The PDK used here is IHP SG13G2 with a modified .lib file: the timing, capacitance and power values were changed, while the .lef, .gds and wire RC files are unchanged. All results below are for the modified .lib, and differ from what the original PDK gives.

**src/rtl/dac_pkg.sv**
```systemverilog
// Shared definitions for the digital alarm clock blocks.
//   - BCD digit limits used by the time-set counter and the time keeper.
//   - hhmm_t: the 16-bit BCD HH:MM word layout {H1,H0,M1,M0}.
//   - hms_t:  the 24-bit BCD HH:MM:SS word layout {HH:MM,S1,S0}.
//   - hhmm_valid(): legal-time check for an HH:MM word.
package dac_pkg;

  localparam logic [3:0] MAX_UNITS          = 4'd9;
  localparam logic [3:0] MAX_MIN_TENS       = 4'd5;
  localparam logic [3:0] MAX_HR_TENS        = 4'd2;
  localparam logic [3:0] MAX_HR_UNITS_AT_20 = 4'd3;

  typedef struct packed {
    logic [3:0] h1;
    logic [3:0] h0;
    logic [3:0] m1;
    logic [3:0] m0;
  } hhmm_t;

  typedef struct packed {
    hhmm_t      hm;
    logic [3:0] s1;
    logic [3:0] s0;
  } hms_t;

  // Hours above 23 are rejected even though each digit is in range.
  function automatic logic hhmm_valid(input hhmm_t t);
    return (t.h1 <= MAX_HR_TENS) && (t.h0 <= MAX_UNITS) &&
           !((t.h1 == MAX_HR_TENS) && (t.h0 > MAX_HR_UNITS_AT_20)) &&
           (t.m1 <= MAX_MIN_TENS) && (t.m0 <= MAX_UNITS);
  endfunction

endpackage

```
**src/rtl/bcd_hms_next.sv**
```systemverilog
// Combinational BCD HH:MM:SS incrementer with 23:59:59 -> 00:00:00 wrap.
//   hms_in  : current {HH,MM,SS} (hms_t layout)
//   hms_out : time one second later
module bcd_hms_next
  import dac_pkg::*;
(
  input  logic [23:0] hms_in,
  output logic [23:0] hms_out
);

  hms_t c, n;
  logic c_s1, c_m0, c_m1, c_hr;

  assign c = hms_in;

  always_comb begin
    n    = c;
    // Each carry means "this digit and all below it are wrapping".
    c_s1 = (c.s0 == MAX_UNITS);
    c_m0 = c_s1 && (c.s1 == MAX_MIN_TENS);
    c_m1 = c_m0 && (c.hm.m0 == MAX_UNITS);
    c_hr = c_m1 && (c.hm.m1 == MAX_MIN_TENS);

    n.s0 = c_s1 ? 4'd0 : c.s0 + 4'd1;
    if (c_s1) n.s1 = (c.s1 == MAX_MIN_TENS) ? 4'd0 : c.s1 + 4'd1;
    if (c_m0) n.hm.m0 = (c.hm.m0 == MAX_UNITS) ? 4'd0 : c.hm.m0 + 4'd1;
    if (c_m1) n.hm.m1 = (c.hm.m1 == MAX_MIN_TENS) ? 4'd0 : c.hm.m1 + 4'd1;
    if (c_hr) begin
      if ((c.hm.h1 == MAX_HR_TENS) && (c.hm.h0 == MAX_HR_UNITS_AT_20)) begin
        n.hm.h1 = 4'd0;
        n.hm.h0 = 4'd0;
      end else if (c.hm.h0 == MAX_UNITS) begin
        n.hm.h1 = c.hm.h1 + 4'd1;
        n.hm.h0 = 4'd0;
      end else begin
        n.hm.h0 = c.hm.h0 + 4'd1;
      end
    end
  end

  assign hms_out = n;

endmodule

```
**src/rtl/bcd_time_keeper.sv**
```systemverilog
// Running time and alarm register block for the digital alarm clock.
//   clk, reset     : clock, synchronous active-low reset
//   set_data       : BCD HH:MM from the time-set counter
//   load_time      : load set_data into the running time (seconds cleared)
//   load_alarm     : load set_data into the alarm register
//   alarm_en       : alarm armed; low also clears a pending alarm
//   stop_alarm     : clears alarm
//   current_time   : BCD HH:MM       seconds : BCD SS
//   alarm_time     : BCD HH:MM alarm setting
//   one_sec        : pulse in the cycle the advanced time is first visible
//   load_err       : pulse one cycle after a rejected load
//   alarm          : latched alarm indication
module bcd_time_keeper
  import dac_pkg::*;
#(
  parameter int CLK_PER_SEC = 256
) (
  input  logic        clk,
  input  logic        reset,
  input  logic [15:0] set_data,
  input  logic        load_time,
  input  logic        load_alarm,
  input  logic        alarm_en,
  input  logic        stop_alarm,
  output logic [15:0] current_time,
  output logic [7:0]  seconds,
  output logic [15:0] alarm_time,
  output logic        one_sec,
  output logic        load_err,
  output logic        alarm
);

  localparam int PW = $clog2(CLK_PER_SEC);
  localparam logic [PW-1:0] TERM = PW'(CLK_PER_SEC - 1);

  logic [PW-1:0] presc;
  logic          tick, set_ok;
  logic [23:0]   hms_nxt;

  assign tick   = (presc == TERM);
  assign set_ok = hhmm_valid(hhmm_t'(set_data));

  bcd_hms_next u_next (
    .hms_in  ({current_time, seconds}),
    .hms_out (hms_nxt)
  );

  always_ff @(posedge clk) begin
    if (!reset) begin
      presc        <= '0;
      current_time <= '0;
      seconds      <= '0;
      alarm_time   <= '0;
      one_sec      <= 1'b0;
      load_err     <= 1'b0;
      alarm        <= 1'b0;
    end else begin
      // An accepted time load restarts the second and swallows a tick.
      // A rejected one leaves the clock running undisturbed.
      if (load_time && set_ok) begin
        current_time <= set_data;
        seconds      <= 8'h00;
        presc        <= '0;
        one_sec      <= 1'b0;
      end else if (tick) begin
        {current_time, seconds} <= hms_nxt;
        presc        <= '0;
        one_sec      <= 1'b1;
      end else begin
        presc        <= presc + PW'(1);
        one_sec      <= 1'b0;
      end

      if (load_alarm && set_ok) alarm_time <= set_data;

      // Both strobes share set_data, so one validity result covers both.
      load_err <= (load_time || load_alarm) && !set_ok;

      // Match uses registered state so a load never fires the alarm.
      if (stop_alarm || !alarm_en)
        alarm <= 1'b0;
      else if (one_sec && (seconds == 8'h00) && (current_time == alarm_time))
        alarm <= 1'b1;
    end
  end

endmodule
```
**config.mk**
```make
export PLATFORM = ihp-sg13g2
export DESIGN_NAME = bcd_time_keeper
export DESIGN_NICKNAME = d
export VERILOG_FILES = /design/src/rtl/dac_pkg.sv /design/src/rtl/bcd_hms_next.sv /design/src/rtl/bcd_time_keeper.sv
export SDC_FILE = /design/constraint.sdc
export NUM_CORES = 1
export LEC_CHECK = 0
export BUFFER_PORTS_ARGS = -buffer_cell sg13g2_buf_2
export CAP_MARGIN = 10
export CELL_PAD_IN_SITES_DETAIL_PLACEMENT = 0
export CELL_PAD_IN_SITES_GLOBAL_PLACEMENT = 1
export CORE_MARGIN = 20
export CORE_UTILIZATION = 40
export CTS_CLUSTER_DIAMETER = 100
export DETAILED_ROUTE_END_ITERATION = 16
export HOLD_SLACK_MARGIN = 0.08
export LIB_FILES = /design/modified/sg13g2_stdcell_typ_1p20V_25C.lib
export PLACE_DENSITY = 0.84
export RECOVER_POWER = 100
export SKIP_LAST_GASP = 1
export SLEW_MARGIN = 20
export SYNTH_ARGS = -nofsm -noshare
export SYNTH_HDL_FRONTEND = slang
export SYNTH_HIERARCHICAL = 1
export SYNTH_SLANG_ARGS = --single-unit
```
**constraint.sdc**
```tcl
create_clock -name clk -period 2.6 [get_ports clk]
set_clock_uncertainty 0.2 [all_clocks]
set_input_delay 0.13 -clock clk [delete_from_list [all_inputs] [get_ports clk]]
set_output_delay 0.13 -clock clk [all_outputs]
set_load 0.05 [all_outputs]
```
**ihp-sg13g2_excerpts/config.mk**
```make
# Excerpt of ihp-sg13g2/config.mk
# A value set with ?= is a default, which the design's own settings replace.
export DONT_USE_CELLS += \
sg13g2_lgcp_1 \
sg13g2_sighold \
sg13g2_slgcp_1 \
sg13g2_dfrbp_2
export IO_PLACER_V ?= Metal2
export IO_PLACER_H ?= Metal3
export MIN_ROUTING_LAYER    ?= Metal2
export MAX_ROUTING_LAYER    ?= Metal5
```
**ihp-sg13g2_excerpts/tech.lef**
```lef
# Excerpt of ihp-sg13g2/lef/sg13g2_tech.lef
LAYER Metal1
  TYPE ROUTING ;
  DIRECTION HORIZONTAL ;
  PITCH 0.42 ;
  WIDTH 0.16 ;
END Metal1
LAYER Metal2
  TYPE ROUTING ;
  DIRECTION VERTICAL ;
  PITCH 0.48 ;
  WIDTH 0.20 ;
END Metal2
LAYER Metal3
  TYPE ROUTING ;
  DIRECTION HORIZONTAL ;
  PITCH 0.42 ;
  WIDTH 0.20 ;
END Metal3
LAYER Metal4
  TYPE ROUTING ;
  DIRECTION VERTICAL ;
  PITCH 0.48 ;
  WIDTH 0.20 ;
END Metal4
LAYER Metal5
  TYPE ROUTING ;
  DIRECTION HORIZONTAL ;
  PITCH 0.42 ;
  WIDTH 0.20 ;
END Metal5
# Excerpt of ihp-sg13g2/lef/sg13g2_stdcell.lef
SITE CoreSite
  CLASS CORE ;
  SIZE 0.48 BY 3.78 ;
END CoreSite
```
**ihp-sg13g2_excerpts/setRC.tcl**
```tcl
# Excerpt of ihp-sg13g2/setRC.tcl
# Resistance in kohm and capacitance in pF, per um of wire. Final timing uses extracted values instead.
set_layer_rc -layer Metal2 -resistance 2.53519E-03 -capacitance 1.69121E-04
set_layer_rc -layer Metal3 -resistance 1.54329E-03 -capacitance 1.82832E-04
set_layer_rc -layer Metal4 -resistance 6.31424E-04 -capacitance 1.66454E-04
set_layer_rc -layer Metal5 -resistance 6.84051E-04 -capacitance 8.57431E-05
set_wire_rc -signal -resistance 2.07259E-03 -capacitance 1.73072E-04
set_wire_rc -clock -resistance 2.48603E-03 -capacitance 1.44812E-04
```
**ihp-sg13g2_excerpts/modified/cells.lib**
```liberty
/* modified .lib (not the original values) */
/* Excerpt of the modified library that the flow read. Cells: for some kinds of gate, the type with
   the most instances after synthesis (run 1). It also covers part of the worst setup path after
   layout (run 1). Delay tables are given for some arcs of that path, cut to the rows and columns
   near its slews and loads. Of an arc's conditions, only those that set its delay on the path are
   kept. The other tables are samples, cut to their first index points. Everything else is left out.
   */
/* /design/modified/sg13g2_stdcell_typ_1p20V_25C.lib (modified) */
library (sg13g2_stdcell_typ_1p20V_25C) {
  delay_model : table_lookup;
  capacitive_load_unit (1,pf);
  leakage_power_unit : "1pW";
  time_unit : "1ns";
  voltage_unit : "1V";
  input_threshold_pct_fall : 50;
  input_threshold_pct_rise : 50;
  nom_voltage : 1.2;
  output_threshold_pct_fall : 50;
  output_threshold_pct_rise : 50;
  slew_lower_threshold_pct_fall : 20;
  slew_lower_threshold_pct_rise : 20;
  slew_upper_threshold_pct_fall : 80;
  slew_upper_threshold_pct_rise : 80;
  power_lut_template (POWER_7x7ds1) {
    variable_1 : input_transition_time;
    variable_2 : total_output_net_capacitance;
  }
  lu_table_template (TIMING_DELAY_7x7ds1) {
    variable_1 : input_net_transition;
    variable_2 : total_output_net_capacitance;
  }
  power_lut_template (passive_POWER_7x1ds1) {
    variable_1 : input_transition_time;
  }
  cell (sg13g2_a21oi_1) {
    area : 9.072;
    cell_leakage_power : 65.2519;
    pin (Y) {
      direction : "output";
      function : "!((A1*A2)+B1)";
      timing () {
        related_pin : "A1";
        timing_sense : negative_unate;
        timing_type : combinational;
        cell_rise (TIMING_DELAY_7x7ds1) {
          index_1 ("0.0186, 0.0966, 0.174");
          index_2 ("0.001, 0.0234");
          values ( \
            "0.0567613, 0.216231", \
            "0.0879038, 0.255506", \
            "0.104951, 0.288527" \
          );
        }
      }
    }
    pin (A1) {
      direction : "input";
      capacitance : 0.00316462;
    }
    pin (A2) {
      direction : "input";
      capacitance : 0.00320196;
    }
    pin (B1) {
      direction : "input";
      capacitance : 0.0030222;
    }
  }
  cell (sg13g2_and2_1) {
    area : 9.072;
    cell_leakage_power : 74.3094;
    pin (X) {
      direction : "output";
      function : "(A*B)";
      timing () {
        related_pin : "A";
        timing_sense : positive_unate;
        timing_type : combinational;
        cell_rise (TIMING_DELAY_7x7ds1) {
          index_1 ("0.0186, 0.0966");
          index_2 ("0.001, 0.0234");
          values ( \
            "0.0981203, 0.199921", \
            "0.145761, 0.249003" \
          );
        }
      }
    }
    pin (A) {
      direction : "input";
      capacitance : 0.00320363;
    }
    pin (B) {
      direction : "input";
      capacitance : 0.00319551;
    }
  }
  cell (sg13g2_buf_1) {
    area : 7.2576;
    cell_leakage_power : 94.8726;
    pin (X) {
      direction : "output";
      function : "A";
      timing () {
        related_pin : "A";
        timing_sense : positive_unate;
        timing_type : combinational;
        cell_rise (TIMING_DELAY_7x7ds1) {
          index_1 ("0.0186, 0.0966, 0.174");
          index_2 ("0.001, 0.0234, 0.039, 0.0648");
          values ( \
            "0.0750484, 0.174126, 0.239925, 0.348537", \
            "0.125291, 0.225334, 0.291241, 0.399682", \
            "0.15672, 0.257876, 0.323658, 0.432281" \
          );
        }
      }
    }
    pin (A) {
      direction : "input";
      capacitance : 0.00278397;
    }
  }
  cell (sg13g2_dfrbpq_1) {
    area : 48.9888;
    cell_leakage_power : 459.464;
    pin (Q) {
      direction : "output";
      function : "IQ";
      timing () {
        related_pin : "CLK";
        timing_sense : non_unate;
        timing_type : rising_edge;
        cell_rise (TIMING_DELAY_7x7ds1) {
          index_1 ("0.0186, 0.0966");
          index_2 ("0.001, 0.0234, 0.039");
          values ( \
            "0.212584, 0.301316, 0.360226", \
            "0.263681, 0.353195, 0.412262" \
          );
        }
      }
    }
    pin (CLK) {
      direction : "input";
      capacitance : 0.00279738;
      internal_power () {
        rise_power (passive_POWER_7x1ds1) {
          index_1 ("0.0186, 0.0966, 0.174");
          values ( \
            "0.00927931, 0.00895482, 0.008977" \
          );
        }
      }
    }
    pin (D) {
      direction : "input";
      capacitance : 0.00143382;
    }
    pin (RESET_B) {
      direction : "input";
      capacitance : 0.00513753;
    }
    ff (IQ,IQN) {
      clear : "RESET_B'";
      clocked_on : "CLK";
      next_state : "D";
    }
  }
  cell (sg13g2_dlygate4sd3_1) {
    area : 16.3296;
    pin (X) {
      direction : "output";
      function : "A";
      timing () {
        related_pin : "A";
        timing_sense : positive_unate;
        timing_type : combinational;
        cell_rise (TIMING_DELAY_7x7ds1) {
          index_1 ("0.0186, 0.0966");
          index_2 ("0.001, 0.0234, 0.039");
          values ( \
            "0.521027, 0.638662, 0.706375", \
            "0.58236, 0.700053, 0.767643" \
          );
        }
        cell_fall (TIMING_DELAY_7x7ds1) {
          index_1 ("0.0186, 0.0966, 0.174");
          index_2 ("0.001, 0.0234");
          values ( \
            "0.541984, 0.659949", \
            "0.607133, 0.725061", \
            "0.661709, 0.779732" \
          );
        }
      }
    }
    pin (A) {
      direction : "input";
      capacitance : 0.00184715;
    }
  }
  cell (sg13g2_inv_1) {
    area : 5.4432;
    cell_leakage_power : 69.9336;
    pin (Y) {
      direction : "output";
      function : "!(A)";
      timing () {
        related_pin : "A";
        timing_sense : negative_unate;
        timing_type : combinational;
        cell_rise (TIMING_DELAY_7x7ds1) {
          index_1 ("0.0186, 0.0966, 0.174");
          index_2 ("0.001, 0.0234");
          values ( \
            "0.0234438, 0.0967825", \
            "0.0454101, 0.145212", \
            "0.0563836, 0.183574" \
          );
        }
      }
    }
    pin (A) {
      direction : "input";
      capacitance : 0.00332624;
    }
  }
  cell (sg13g2_mux2_1) {
    area : 18.144;
    cell_leakage_power : 204.461;
    pin (X) {
      direction : "output";
      function : "(!S*A0)+(S*A1)";
      timing () {
        related_pin : "A0";
        timing_sense : positive_unate;
        timing_type : combinational;
        cell_rise (TIMING_DELAY_7x7ds1) {
          index_1 ("0.0186, 0.0966, 0.174");
          index_2 ("0.001, 0.0234");
          values ( \
            "0.111978, 0.212073", \
            "0.162314, 0.262881", \
            "0.196567, 0.2984" \
          );
        }
      }
      internal_power () {
        related_pin : "S";
        rise_power (POWER_7x7ds1) {
          index_1 ("0.0186, 0.0966");
          index_2 ("0.001, 0.0234, 0.039");
          values ( \
            "0.00825986, 0.00860621, 0.00863123", \
            "0.00817674, 0.00850552, 0.00855867" \
          );
        }
      }
    }
    pin (A0) {
      direction : "input";
      capacitance : 0.00350349;
    }
    pin (A1) {
      direction : "input";
      capacitance : 0.00363461;
    }
    pin (S) {
      direction : "input";
      capacitance : 0.00636339;
    }
  }
  cell (sg13g2_nand2_1) {
    area : 7.2576;
    cell_leakage_power : 78.8082;
    pin (Y) {
      direction : "output";
      function : "!(A*B)";
      timing () {
        related_pin : "A";
        timing_sense : negative_unate;
        timing_type : combinational;
        cell_rise (TIMING_DELAY_7x7ds1) {
          index_1 ("0.0186, 0.0966");
          index_2 ("0.001, 0.0234, 0.039");
          values ( \
            "0.0243083, 0.0929405, 0.139203", \
            "0.046765, 0.138579, 0.186491" \
          );
        }
      }
      internal_power () {
        related_pin : "B";
        rise_power (POWER_7x7ds1) {
          index_1 ("0.0186, 0.0966");
          index_2 ("0.001, 0.0234, 0.039");
          values ( \
            "0.00224424, 0.00241398, 0.00238558", \
            "0.00206872, 0.00225736, 0.00226334" \
          );
        }
      }
    }
    pin (A) {
      direction : "input";
      capacitance : 0.00277049;
    }
    pin (B) {
      direction : "input";
      capacitance : 0.002859;
    }
  }
  cell (sg13g2_nor2_1) {
    area : 7.2576;
    cell_leakage_power : 74.6312;
    pin (Y) {
      direction : "output";
      function : "!(A+B)";
      timing () {
        related_pin : "B";
        timing_sense : negative_unate;
        timing_type : combinational;
        cell_rise (TIMING_DELAY_7x7ds1) {
          index_1 ("0.0186, 0.0966, 0.174");
          index_2 ("0.001, 0.0234, 0.039");
          values ( \
            "0.0524567, 0.248468, 0.381806", \
            "0.0863111, 0.300718, 0.434204", \
            "0.104598, 0.349945, 0.485335" \
          );
        }
      }
    }
    pin (A) {
      direction : "input";
      capacitance : 0.00364882;
    }
    pin (B) {
      direction : "input";
      capacitance : 0.00350287;
    }
  }
  cell (sg13g2_o21ai_1) {
    area : 9.072;
    cell_leakage_power : 125.374;
    pin (Y) {
      direction : "output";
      function : "!((A1+A2)*B1)";
      timing () {
        related_pin : "B1";
        timing_sense : negative_unate;
        timing_type : combinational;
        when : "(!A1 * A2)";
        cell_fall (TIMING_DELAY_7x7ds1) {
          index_1 ("0.174, 0.3294");
          index_2 ("0.001, 0.0234");
          values ( \
            "0.0879227, 0.280108", \
            "0.107835, 0.353495" \
          );
        }
      }
    }
    pin (A1) {
      direction : "input";
      capacitance : 0.00465274;
    }
    pin (A2) {
      direction : "input";
      capacitance : 0.00461003;
    }
    pin (B1) {
      direction : "input";
      capacitance : 0.00442929;
    }
  }
  cell (sg13g2_or2_1) {
    area : 9.072;
    cell_leakage_power : 139.023;
    pin (X) {
      direction : "output";
      function : "(A+B)";
      timing () {
        related_pin : "A";
        timing_sense : positive_unate;
        timing_type : combinational;
        cell_rise (TIMING_DELAY_7x7ds1) {
          index_1 ("0.0186, 0.0966, 0.174");
          index_2 ("0.001, 0.0234, 0.039");
          values ( \
            "0.060876, 0.132128, 0.179036", \
            "0.101013, 0.17283, 0.219795", \
            "0.126897, 0.199653, 0.246574" \
          );
        }
      }
    }
    pin (A) {
      direction : "input";
      capacitance : 0.00345625;
    }
    pin (B) {
      direction : "input";
      capacitance : 0.00321597;
    }
  }
  cell (sg13g2_tiehi) {
    area : 7.2576;
    cell_leakage_power : 32.517;
    pin (L_HI) {
      direction : "output";
      function : "1";
    }
  }
  cell (sg13g2_xor2_1) {
    area : 14.5152;
    cell_leakage_power : 177.424;
    pin (X) {
      direction : "output";
      function : "(A^B)";
      timing () {
        related_pin : "A";
        timing_sense : non_unate;
        timing_type : combinational;
        cell_rise (TIMING_DELAY_7x7ds1) {
          index_1 ("0.0186, 0.0966");
          index_2 ("0.001, 0.0234, 0.039");
          values ( \
            "0.103358, 0.335574, 0.494618", \
            "0.153718, 0.39383, 0.553392" \
          );
        }
      }
    }
    pin (A) {
      direction : "input";
      capacitance : 0.00677942;
    }
    pin (B) {
      direction : "input";
      capacitance : 0.00606002;
    }
  }
}
```
# results with the modified .lib
# ---- Yosys cells after proc, flatten, opt, wreduce, memory -nomap -nowiden
# Index checks and enable logic that the tools add are counted.
dict set report totals {
  output_inout_bits 43
  word_cells 80
  reg_bits 51
}
dict set report classes {
  addsub 7
  n_mux 13
  n_eq_ne 10
  bitwise 1
  n_lt_le_gt_ge 5
  n_reduce_logical 33
}
# op count
set ops {}
lappend ops {{$mux 16} 2}
lappend ops {{$mux 4} 8}
lappend ops {{$add 4x1->4 const B} 6}
lappend ops {{$eq 16x16->1} 1}
lappend ops {{$mux 8} 2}
lappend ops {{$logic_and 1x1->1} 14}
lappend ops {{$eq 4x2->1 const B} 3}
lappend ops {{$eq 4x4->1 const B} 3}
lappend ops {{$add 8x1->8 const B} 1}
lappend ops {{$eq 4x3->1 const B} 2}
lappend ops {{$eq 8x8->1 const B} 1}
lappend ops {{$le 4x4->1 const B} 2}
lappend ops {{$logic_not 8->1} 1}
lappend ops {{$reduce_and 2->1} 4}
lappend ops {{$reduce_bool 2->1} 4}
lappend ops {{$gt 4x2->1 const B} 1}
lappend ops {{$le 4x2->1 const B} 1}
lappend ops {{$le 4x3->1 const B} 1}
lappend ops {{$reduce_or 2->1} 2}
lappend ops {{$logic_not 1->1} 3}
lappend ops {{$reduce_and 3->1} 1}
lappend ops {{$reduce_bool 3->1} 1}
lappend ops {{$reduce_or 3->1} 1}
lappend ops {{$logic_or 1x1->1} 2}
lappend ops {{other kinds (2)} 2}

# ---- Longest topological paths before layout
# Gate-level depths: netlist (run 1).
dict set report logic_depth {
  word_depth 9
  mapped_depth 8
}

# ---- Modules after synthesis
# The synthesis (run 1) kept the hierarchy.
# module area_per_inst_um2 cells_per_inst seq_area_each_um2 n_inst
set by_module_without_submodules {}
lappend by_module_without_submodules {bcd_time_keeper 4606.8 250 2498.4 1}
lappend by_module_without_submodules {bcd_hms_next 916.2 92 0.0 1}

# ---- Worst setup path before layout (run 1)
# OpenSTA, ideal clock, no wires.
dict set report synth_timing {
  path_type {register -> register}
  startpoint {register seconds[0]}
  endpoint {register current_time[12]}
  required_ns 2.234
  setup_ns 0.166
  path_stages_with_launch 9
  arrival_ns 2.309
  path_slack_ns -0.076
  synth_period_minus_slack_ns 2.676
  cell_sequence {dfrbpq_1 > nor2b_2 > and3_2 > nand4_1 > nor3_2 > xnor2_1 > mux2_1 > mux2_1 > and2_1}
}
dict set report synth_via {
  elab_chain_len 6
}
# item line
set synth_lines {}
lappend synth_lines {{start, declared} bcd_time_keeper.sv:26} ;# output logic [7:0] seconds,
lappend synth_lines {{start signal, assigned} bcd_time_keeper.sv:66} ;# {current_time, seconds} <= hms_nxt;
lappend synth_lines {{$eq 4x4->1} bcd_hms_next.sv:19} ;# c_s1 = (c.s0 == MAX_UNITS);
lappend synth_lines {{$logic_and 1x1->1} bcd_hms_next.sv:20} ;# c_m0 = c_s1 && (c.s1 == MAX_MIN_TENS);
lappend synth_lines {{$logic_and 1x1->1} bcd_hms_next.sv:21} ;# c_m1 = c_m0 && (c.hm.m0 == MAX_UNITS);
lappend synth_lines {{$logic_and 1x1->1} bcd_hms_next.sv:22} ;# c_hr = c_m1 && (c.hm.m1 == MAX_MIN_TENS);
lappend synth_lines {{$reduce_bool 2->1 (no line)} -}
lappend synth_lines {{$reduce_and 3->1 (no line)} -}
lappend synth_lines {{end signal, assigned} bcd_time_keeper.sv:61} ;# current_time <= set_data;
lappend synth_lines {{end signal, assigned} bcd_time_keeper.sv:66}
lappend synth_lines {{end, declared} bcd_time_keeper.sv:25} ;# output logic [15:0] current_time,
# No other way between the ends.
# A chain may end at the register's enable or synchronous reset.

# ---- The excerpt's cells in the synthesized netlist (run 1)
# cell count total_area_um2
set synth_cell_usage {}
lappend synth_cell_usage {dfrbpq_1 51 2498.4}
lappend synth_cell_usage {nand2_1 51 370.1}
lappend synth_cell_usage {mux2_1 30 544.3}
lappend synth_cell_usage {o21ai_1 29 263.1}
lappend synth_cell_usage {xor2_1 20 290.3}
lappend synth_cell_usage {and2_1 19 172.4}
lappend synth_cell_usage {a21oi_1 16 145.2}
lappend synth_cell_usage {nor2_1 16 116.1}
lappend synth_cell_usage {buf_1 10 72.6}
lappend synth_cell_usage {inv_1 10 54.4}
lappend synth_cell_usage {or2_1 1 9.1}
lappend synth_cell_usage {tiehi 1 7.3}
lappend synth_cell_usage {{types not in the excerpt (17)} 88 979.7}
lappend synth_cell_usage {{all cells} 342 5523.0}

# ---- Cell delays on the worst setup path of the routed design (run 1)
# Extracted parasitics: loads include the wires, and delays are computed at the effective capacitance, not at the whole load.
dict set report layout_path_start {
  path_type {input -> register}
  port_arrival_ns 0.1300
}
# cell pins edges wire_delay_in_ns input_transition_ns fanout load_cap_pF cell_delay_ns out_arrival_ns
set layout_path_arcs {}
lappend layout_path_arcs {dlygate4sd3_1 {A -> X} {rise -> rise} 0.0000 0.0000 1 0.0044 0.5243 0.6544}
lappend layout_path_arcs {buf_1 {A -> X} {rise -> rise} 0.0000 0.0596 4 0.0172 0.1736 0.8280}
lappend layout_path_arcs {buf_1 {A -> X} {rise -> rise} 0.0001 0.1181 6 0.0338 0.2779 1.1060}
lappend layout_path_arcs {o21ai_1 {B1 -> Y} {rise -> fall} 0.0005 0.2166 1 0.0034 0.1157 1.2221}
lappend layout_path_arcs {dlygate4sd3_1 {A -> X} {fall -> fall} 0.0000 0.0896 1 0.0055 0.6250 1.8472}
lappend layout_path_arcs {nor2_1 {B -> Y} {fall -> rise} 0.0001 0.0661 1 0.0025 0.0866 1.9338}
lappend layout_path_arcs {dlygate4sd3_1 {A -> X} {rise -> rise} 0.0000 0.0723 1 0.0031 0.5744 2.5082}
dict set report layout_capture {
  arrival_ns 2.5082
  required_ns 2.6455
  path_slack_ns 0.1373
}

# results with the modified .lib
==> impl_metrics.csv, run 1 <==
group,metric,value,unit
grt,grt_pass1_vias,2830,
synthesis,syn-cell-area,5523,um^2
drt,drtAntennaViolNets,0,
synthesis,syn_area_per_cell,16.15,um^2
cells_and_area,drive_above_1_share,0.08190,
synthesis,ys.flop_type,"dfrbpq_1",
setup_path,cp-startpoint,"reset",
power,ir_drop,2.355,mV
cts,clkTransAtPathRegs,0.08,ns
cells_and_area,diodes,0,
sta,min_period,2.463,ns
sta,slew_viol_final,0,
sta,hold_viol,0,
setup_path,crit_arrival,2.51,ns
placed_design,dp_slack,0.1517,ns
synthesis,syn_inst,342,
setup_path,setup.worst_path.class,"input port to flip-flop",
sta,fin_ws,0.1373,ns
setup_path,rr_worst_depth,9,
synthesis,ys_seq_area_frac,0.4524,
drt,via_count,2763,
grt,grt.total_usage,0.06732,
synthesis,ys_ff_latch,51,
drt,dr.first_iter.drc_count,135,
sta,tightestPinTransition,0.3680,ns
sta,drv_fanout,0,
cts,clockBufferDepth,2,
placed_design,portBuffers,64,
cts,htreeDepth,3,
floorplan,rows,30,
cts,insertion_delay,0.40,ns
floorplan,coreArea,13280,um^2
synthesis,synth.distinct_cells,29,
sta,setup_violations,0,
setup_path,critPathCapture,"load_err",
sta,rsz0062_at_grt,"false",
outcome,status,"finished clean",
power,leakage,253.5,nW
grt,grt_max_degree,9,
cts,clkSinkCount,51,
cts,cts_root_buf,"buf_4",
power,intPower,1.060,mW
placed_design,gp_routability_congestion,0.5017,
placed_design,place_area,6628,um^2
drt,drc,0,
cells_and_area,final_nets,542,
grt,grt_pass1_wl,18700,um
setup_path,reg2reg_from,"seconds[0]",
power,clkPwrFrac,0.253,
cts,cts_made_buffers,9,
setup_path,r2r_slack,0.16,ns
floorplan,pin_count,65,
setup_path,start_kind,"input port",
synthesis,ys_warn_count,4,
setup_path,cp-end-kind,"flip-flop",
setup_path,reg2reg_to,"current_time[12]",
sta,fmaxAchievable,0.4061,GHz
drt,drt_pass1_iterations,4,
sta,relSlewSlack,0.8533,
grt,grt_overflow,0,
drt,wire_per_inst,22.98,um
floorplan,die_height,157.5,um
setup_path,cp.required,2.65,ns
drt,routed_wl,12070,um
cells_and_area,syn_to_final_growth,29.30,%
cells_and_area,fin_cells,525,
sta,fin_crit_sh,0.9472,
power,finalPower,1.300,mW
placed_design,post-place-cells,479,
job,drv_cap,0,
setup_path,cp_max_fo,6,
worst_hold_path,hold_class,"flip-flop to flip-flop",
cells_and_area,fill_cells,813,
grt,antenna_found_initial,0,
power,switching_power,0.2404,mW
drt,vias_per_cell,5.263,
floorplan,die_area,24810,um^2
power,seqPwrFrac,0.686,
worst_hold_path,worstHoldStart,"alarm",
floorplan,tap_cells,0,
sta,totalNegativeSetupSlack,0,ns
placed_design,hpwl,9245,um
cts,cts_tree,"done",
cells_and_area,design_area,7141,um^2
sta,timing.hold.ws,0.2084,ns
power,p_per_area,182.1,nW/um^2
floorplan,die_w,157.5,um
power,swShare,0.1848,
cells_and_area,final_core_util,0.5377,
floorplan,start_util,0.4158,
power,power_frac_comb,0.061,
-- layout by cell type, fill, tap and decap left out, types with 9 or more instances in the layout --
cell	instances
a21oi_1	16
and2_1	19
buf_1	91
buf_2	24
buf_4	10
dfrbpq_1	49
dlygate4sd3_1	21
inv_1	10
mux2_1	30
nand2_1	51
nand2b_1	9
nand3_1	21
nor2_1	16
nor2b_1	10
o21ai_1	29
tiehi	51
xnor2_1	14
xor2_1	20
-- cell families after synthesis --
group	after synthesis	share of synthesized area
simple gates	156	0.2497
flops	51	0.4524
compound gates	47	0.07818
xor+xnor	34	0.08936
mux	30	0.09856
buf+inv	23	0.03055
other cells	1	0.001314
-- final cells by class --
cell class                 count  area [um^2]  area share
multi-input combinational    267         2849      0.3989
clock buffer                  16        181.4     0.02541
tie                           51        370.1     0.05183
inverter                      10        54.43    0.007622
sequential                    51         2502      0.3504
timing repair buffer         130         1185      0.1659
-- worst min path at each step --
stage               endpoint  slack [ns]  cells past startpoint
floorplan              alarm        0.04                      2
global placement       alarm        0.15                      3
detailed placement     alarm        0.15                      3
CTS                    alarm        0.22                      2
global route           alarm        0.23                      2
finish                 alarm        0.21                      2
-- state kept, by name (all words and copies together), names as in the netlist --
signal and flops:
load_err 1, current_time 16, presc 8, one_sec 1, alarm 1, seconds 8, alarm_time 16
-- critical path, stage by stage --
cell and delay (ns):
dlygate4sd3_1 0.52, buf_1 0.17, buf_1 0.28, o21ai_1 0.12, dlygate4sd3_1 0.63, nor2_1 0.09, dlygate4sd3_1 0.57
-- per-layer routing --
metal   global-route usage  vias to the layer above  routed length (um)
Metal1                   -                     1514                   -
Metal2              0.1798                     1206                6813
Metal3             0.09905                       43                4977
Metal4                   0                        0                 276
Metal5                   0                        -                   0
-- Yosys cell counts, drive strengths merged (7+ instances only) --
| cell | instances | share of area |
|---|---|---|
| inv | 10 | 0.0099 |
| a21oi | 16 | 0.026 |
| nor2 | 16 | 0.021 |
| mux2 | 30 | 0.099 |
| dfrbpq | 51 | 0.45 |
| nor2b | 12 | 0.021 |
| nor3 | 8 | 0.017 |
| nand2 | 51 | 0.067 |
| nand4 | 8 | 0.016 |
| and2 | 19 | 0.031 |
| o21ai | 29 | 0.048 |
| nand2b | 9 | 0.015 |
| xnor2 | 14 | 0.037 |
| xor2 | 20 | 0.053 |
| nand3 | 21 | 0.034 |
| buf | 13 | 0.021 |
| nor4 | 7 | 0.016 |
-- power by group through the flow --
stage	Sequential [mW]	Clock [mW]	Combinational (mW)
2_1_floorplan	0.918	0	0.0303
3_3_place_gp	0.913	0	0.0625
3_5_place_dp	0.913	0	0.0630
4_1_cts	0.891	0.339	0.0796
5_1_grt	0.890	0.367	0.0882
6_report	0.891	0.329	0.0796
-- what timing repair did --
action	in CTS	in global routing
hold endpoints to repair	28	0
setup buffers	0	9
resized for setup	0	1
setup endpoints to repair	0	4
hold buffers	21	0
No activity file was read; power rests on OpenSTA's default activity.
==> inputs of run 2 (changes only) <==
GPL_ROUTABILITY_DRIVEN = 0   (was not set)
SETUP_SLACK_MARGIN = 0.2   (was not set)
SKIP_LAST_GASP = not set   (was 1)
# results with the modified .lib
==> run 2 against run 1 <==
Effect of this change:
- sequential power hardly changed
- worst setup slack improved by 0.034 ns
- global-route usage down 0.16 points
- clock-buffer cell count did not move
- register-to-register slack barely moved
- via count grew 0.65%
- fmax is 1.4% higher
==> impl_metrics.csv, run 2 (synthesized netlist as in run 1, its figures left out) <==
group,metric,value,unit
setup_path,rr_worst_depth,9,
floorplan,die_w,157.5,um
worst_hold_path,hold_class,"input port to flip-flop",
setup_path,start_kind,"flip-flop",
cts,insertion_delay,0.40,ns
cells_and_area,final_core_util,0.5436,
setup_path,reg2reg_to,"current_time[12]",
drt,routed_wl,11950,um
drt,vias_per_cell,5.237,
drt,drc,0,
drt,via_count,2781,
sta,fmaxAchievable,0.4117,GHz
grt,grt.total_usage,0.06568,
sta,min_period,2.429,ns
power,ir_drop,2.569,mV
sta,hold_viol,0,
setup_path,cp-startpoint,"seconds[0]",
sta,relSlewSlack,0.8264,
cts,clkSinkCount,51,
setup_path,cp.required,2.65,ns
setup_path,reg2reg_from,"seconds[0]",
power,leakage,256.3,nW
cells_and_area,drive_above_1_share,0.09416,
floorplan,coreArea,13280,um^2
floorplan,start_util,0.4158,
floorplan,die_area,24810,um^2
cells_and_area,reg_top3,"alarm_time: 16 flops, current_time: 16 flops",
cts,cts_made_buffers,9,
floorplan,rows,30,
cts,htreeDepth,3,
cells_and_area,design_area,7220,um^2
cells_and_area,final_nets,548,
floorplan,die_height,157.5,um
placed_design,place_area,6624,um^2
sta,drv_fanout,0,
setup_path,critPathCapture,"current_time[12]",
sta,fin_crit_sh,0.9342,
cts,cts_tree,"done",
drt,wl_metal3,4987,um
floorplan,pin_count,65,
drt,drtAntennaViolNets,0,
cts,clkTransAtPathRegs,0.08,ns
grt,grt_pass1_vias,2788,
grt,grt_pass1_wl,18190,um
grt,antenna_found_initial,0,
outcome,status,"finished clean",
drt,route.metal4.wl,178,um
power,p_per_area,180.3,nW/um^2
grt,grt_max_degree,9,
placed_design,hpwl,9216,um
cts,clockBufferDepth,2,
sta,slew_viol_final,0,
cells_and_area,layout_commonest_cell,"buf_1",
sta,rsz0062_at_grt,"true",
grt,grt_overflow,0,
cells_and_area,fin_cells,531,
cells_and_area,diodes,0,
sta,setup_violations,0,
setup_path,cp-end-kind,"flip-flop",
job,drv_cap,0,
floorplan,tap_cells,0,
drt,route.layer.metal2.wl,6787,um
sta,tightestPinTransition,0.4354,ns
placed_design,post-place-cells,479,
cells_and_area,final_cell_mix,"buf_1, tiehi, nand2_1",
drt,wire_per_inst,22.51,um
sta,totalNegativeSetupSlack,0,ns
drt,dr.first_iter.drc_count,118,
placed_design,portBuffers,64,
cells_and_area,syn_to_final_growth,30.72,%
setup_path,crit_arrival,2.48,ns
cts,cts_root_buf,"buf_4",
setup_path,setup.worst_path.class,"flip-flop to flip-flop",
setup_path,cp_max_fo,6,
drt,drt_pass1_iterations,4,
setup_path,r2r_slack,0.17,ns
-- run 2: layer usage --
metal   vias to the layer above  part of all wire  GRT usage
Metal5                        -                 0          0
Metal4                        0             0.015          0
Metal3                       34              0.42     0.1001
Metal2                     1225              0.57     0.1709
Metal1                     1522                 -          -
-- run 2: metrics by stage --
stage          worst slack [ns]  total power [mW]  hold slack [ns]
3_5_place_dp             0.1813            0.9753           0.1522
2_1_floorplan           0.09842            0.9486          0.04247
3_3_place_gp             0.2323            0.9743           0.1508
6_report                 0.1710             1.302          0.09521
5_1_grt                 0.05638             1.348          0.09830
4_1_cts                  0.2038             1.312          0.08062
-- run 2: area by class of cell --
cell class / count / area, um^2
sequential: 51 / 2508
multi-input combinational: 267 / 2870
clock buffer: 16 / 181.4
fill: 777 / 6062
inverter: 10 / 54.43
timing repair buffer: 136 / 1236
tie: 51 / 370.1
-- run 2: critical path: stages, from the launching register on --
cell and delay (ns):
dfrbpq_2 0.28, nor2b_2 0.20, and3_1 0.33, nand4_1 0.21, buf_4 0.21, nor3_2 0.16
xnor2_1 0.23, mux2_1 0.20, mux2_1 0.15, and2_1 0.13
-- run 2: report_power, final --
| group | internal (mW) | switching (mW) |
|---|---|---|
| combinational | 0.0351 | 0.0465 |
| clock | 0.139 | 0.189 |
| sequential | 0.887 | 0.00478 |
| total | 1.06 | 0.240 |
-- run 2: worst min-delay path by stage --
stage          cells past startpoint              end     start
4_1_cts                            4    alarm_time[8]     reset
5_1_grt                            3  current_time[8]     reset
3_3_place_gp                       3            alarm  alarm_en
3_5_place_dp                       3            alarm  alarm_en
2_1_floorplan                      2            alarm  alarm_en
6_report                           4    alarm_time[8]     reset
-- run 2: repair_timing --
| action | 4_1_cts | 5_1_grt |
|---|---|---|
| endpoints found under the setup margin | 4 | 38 |
| setup buffers | 2 | 13 |
| gates resized for setup | 1 | 12 |
| pin swaps | 4 | 8 |
| hold buffers | 21 | 0 |
| hold endpoints to repair | 32 | 0 |
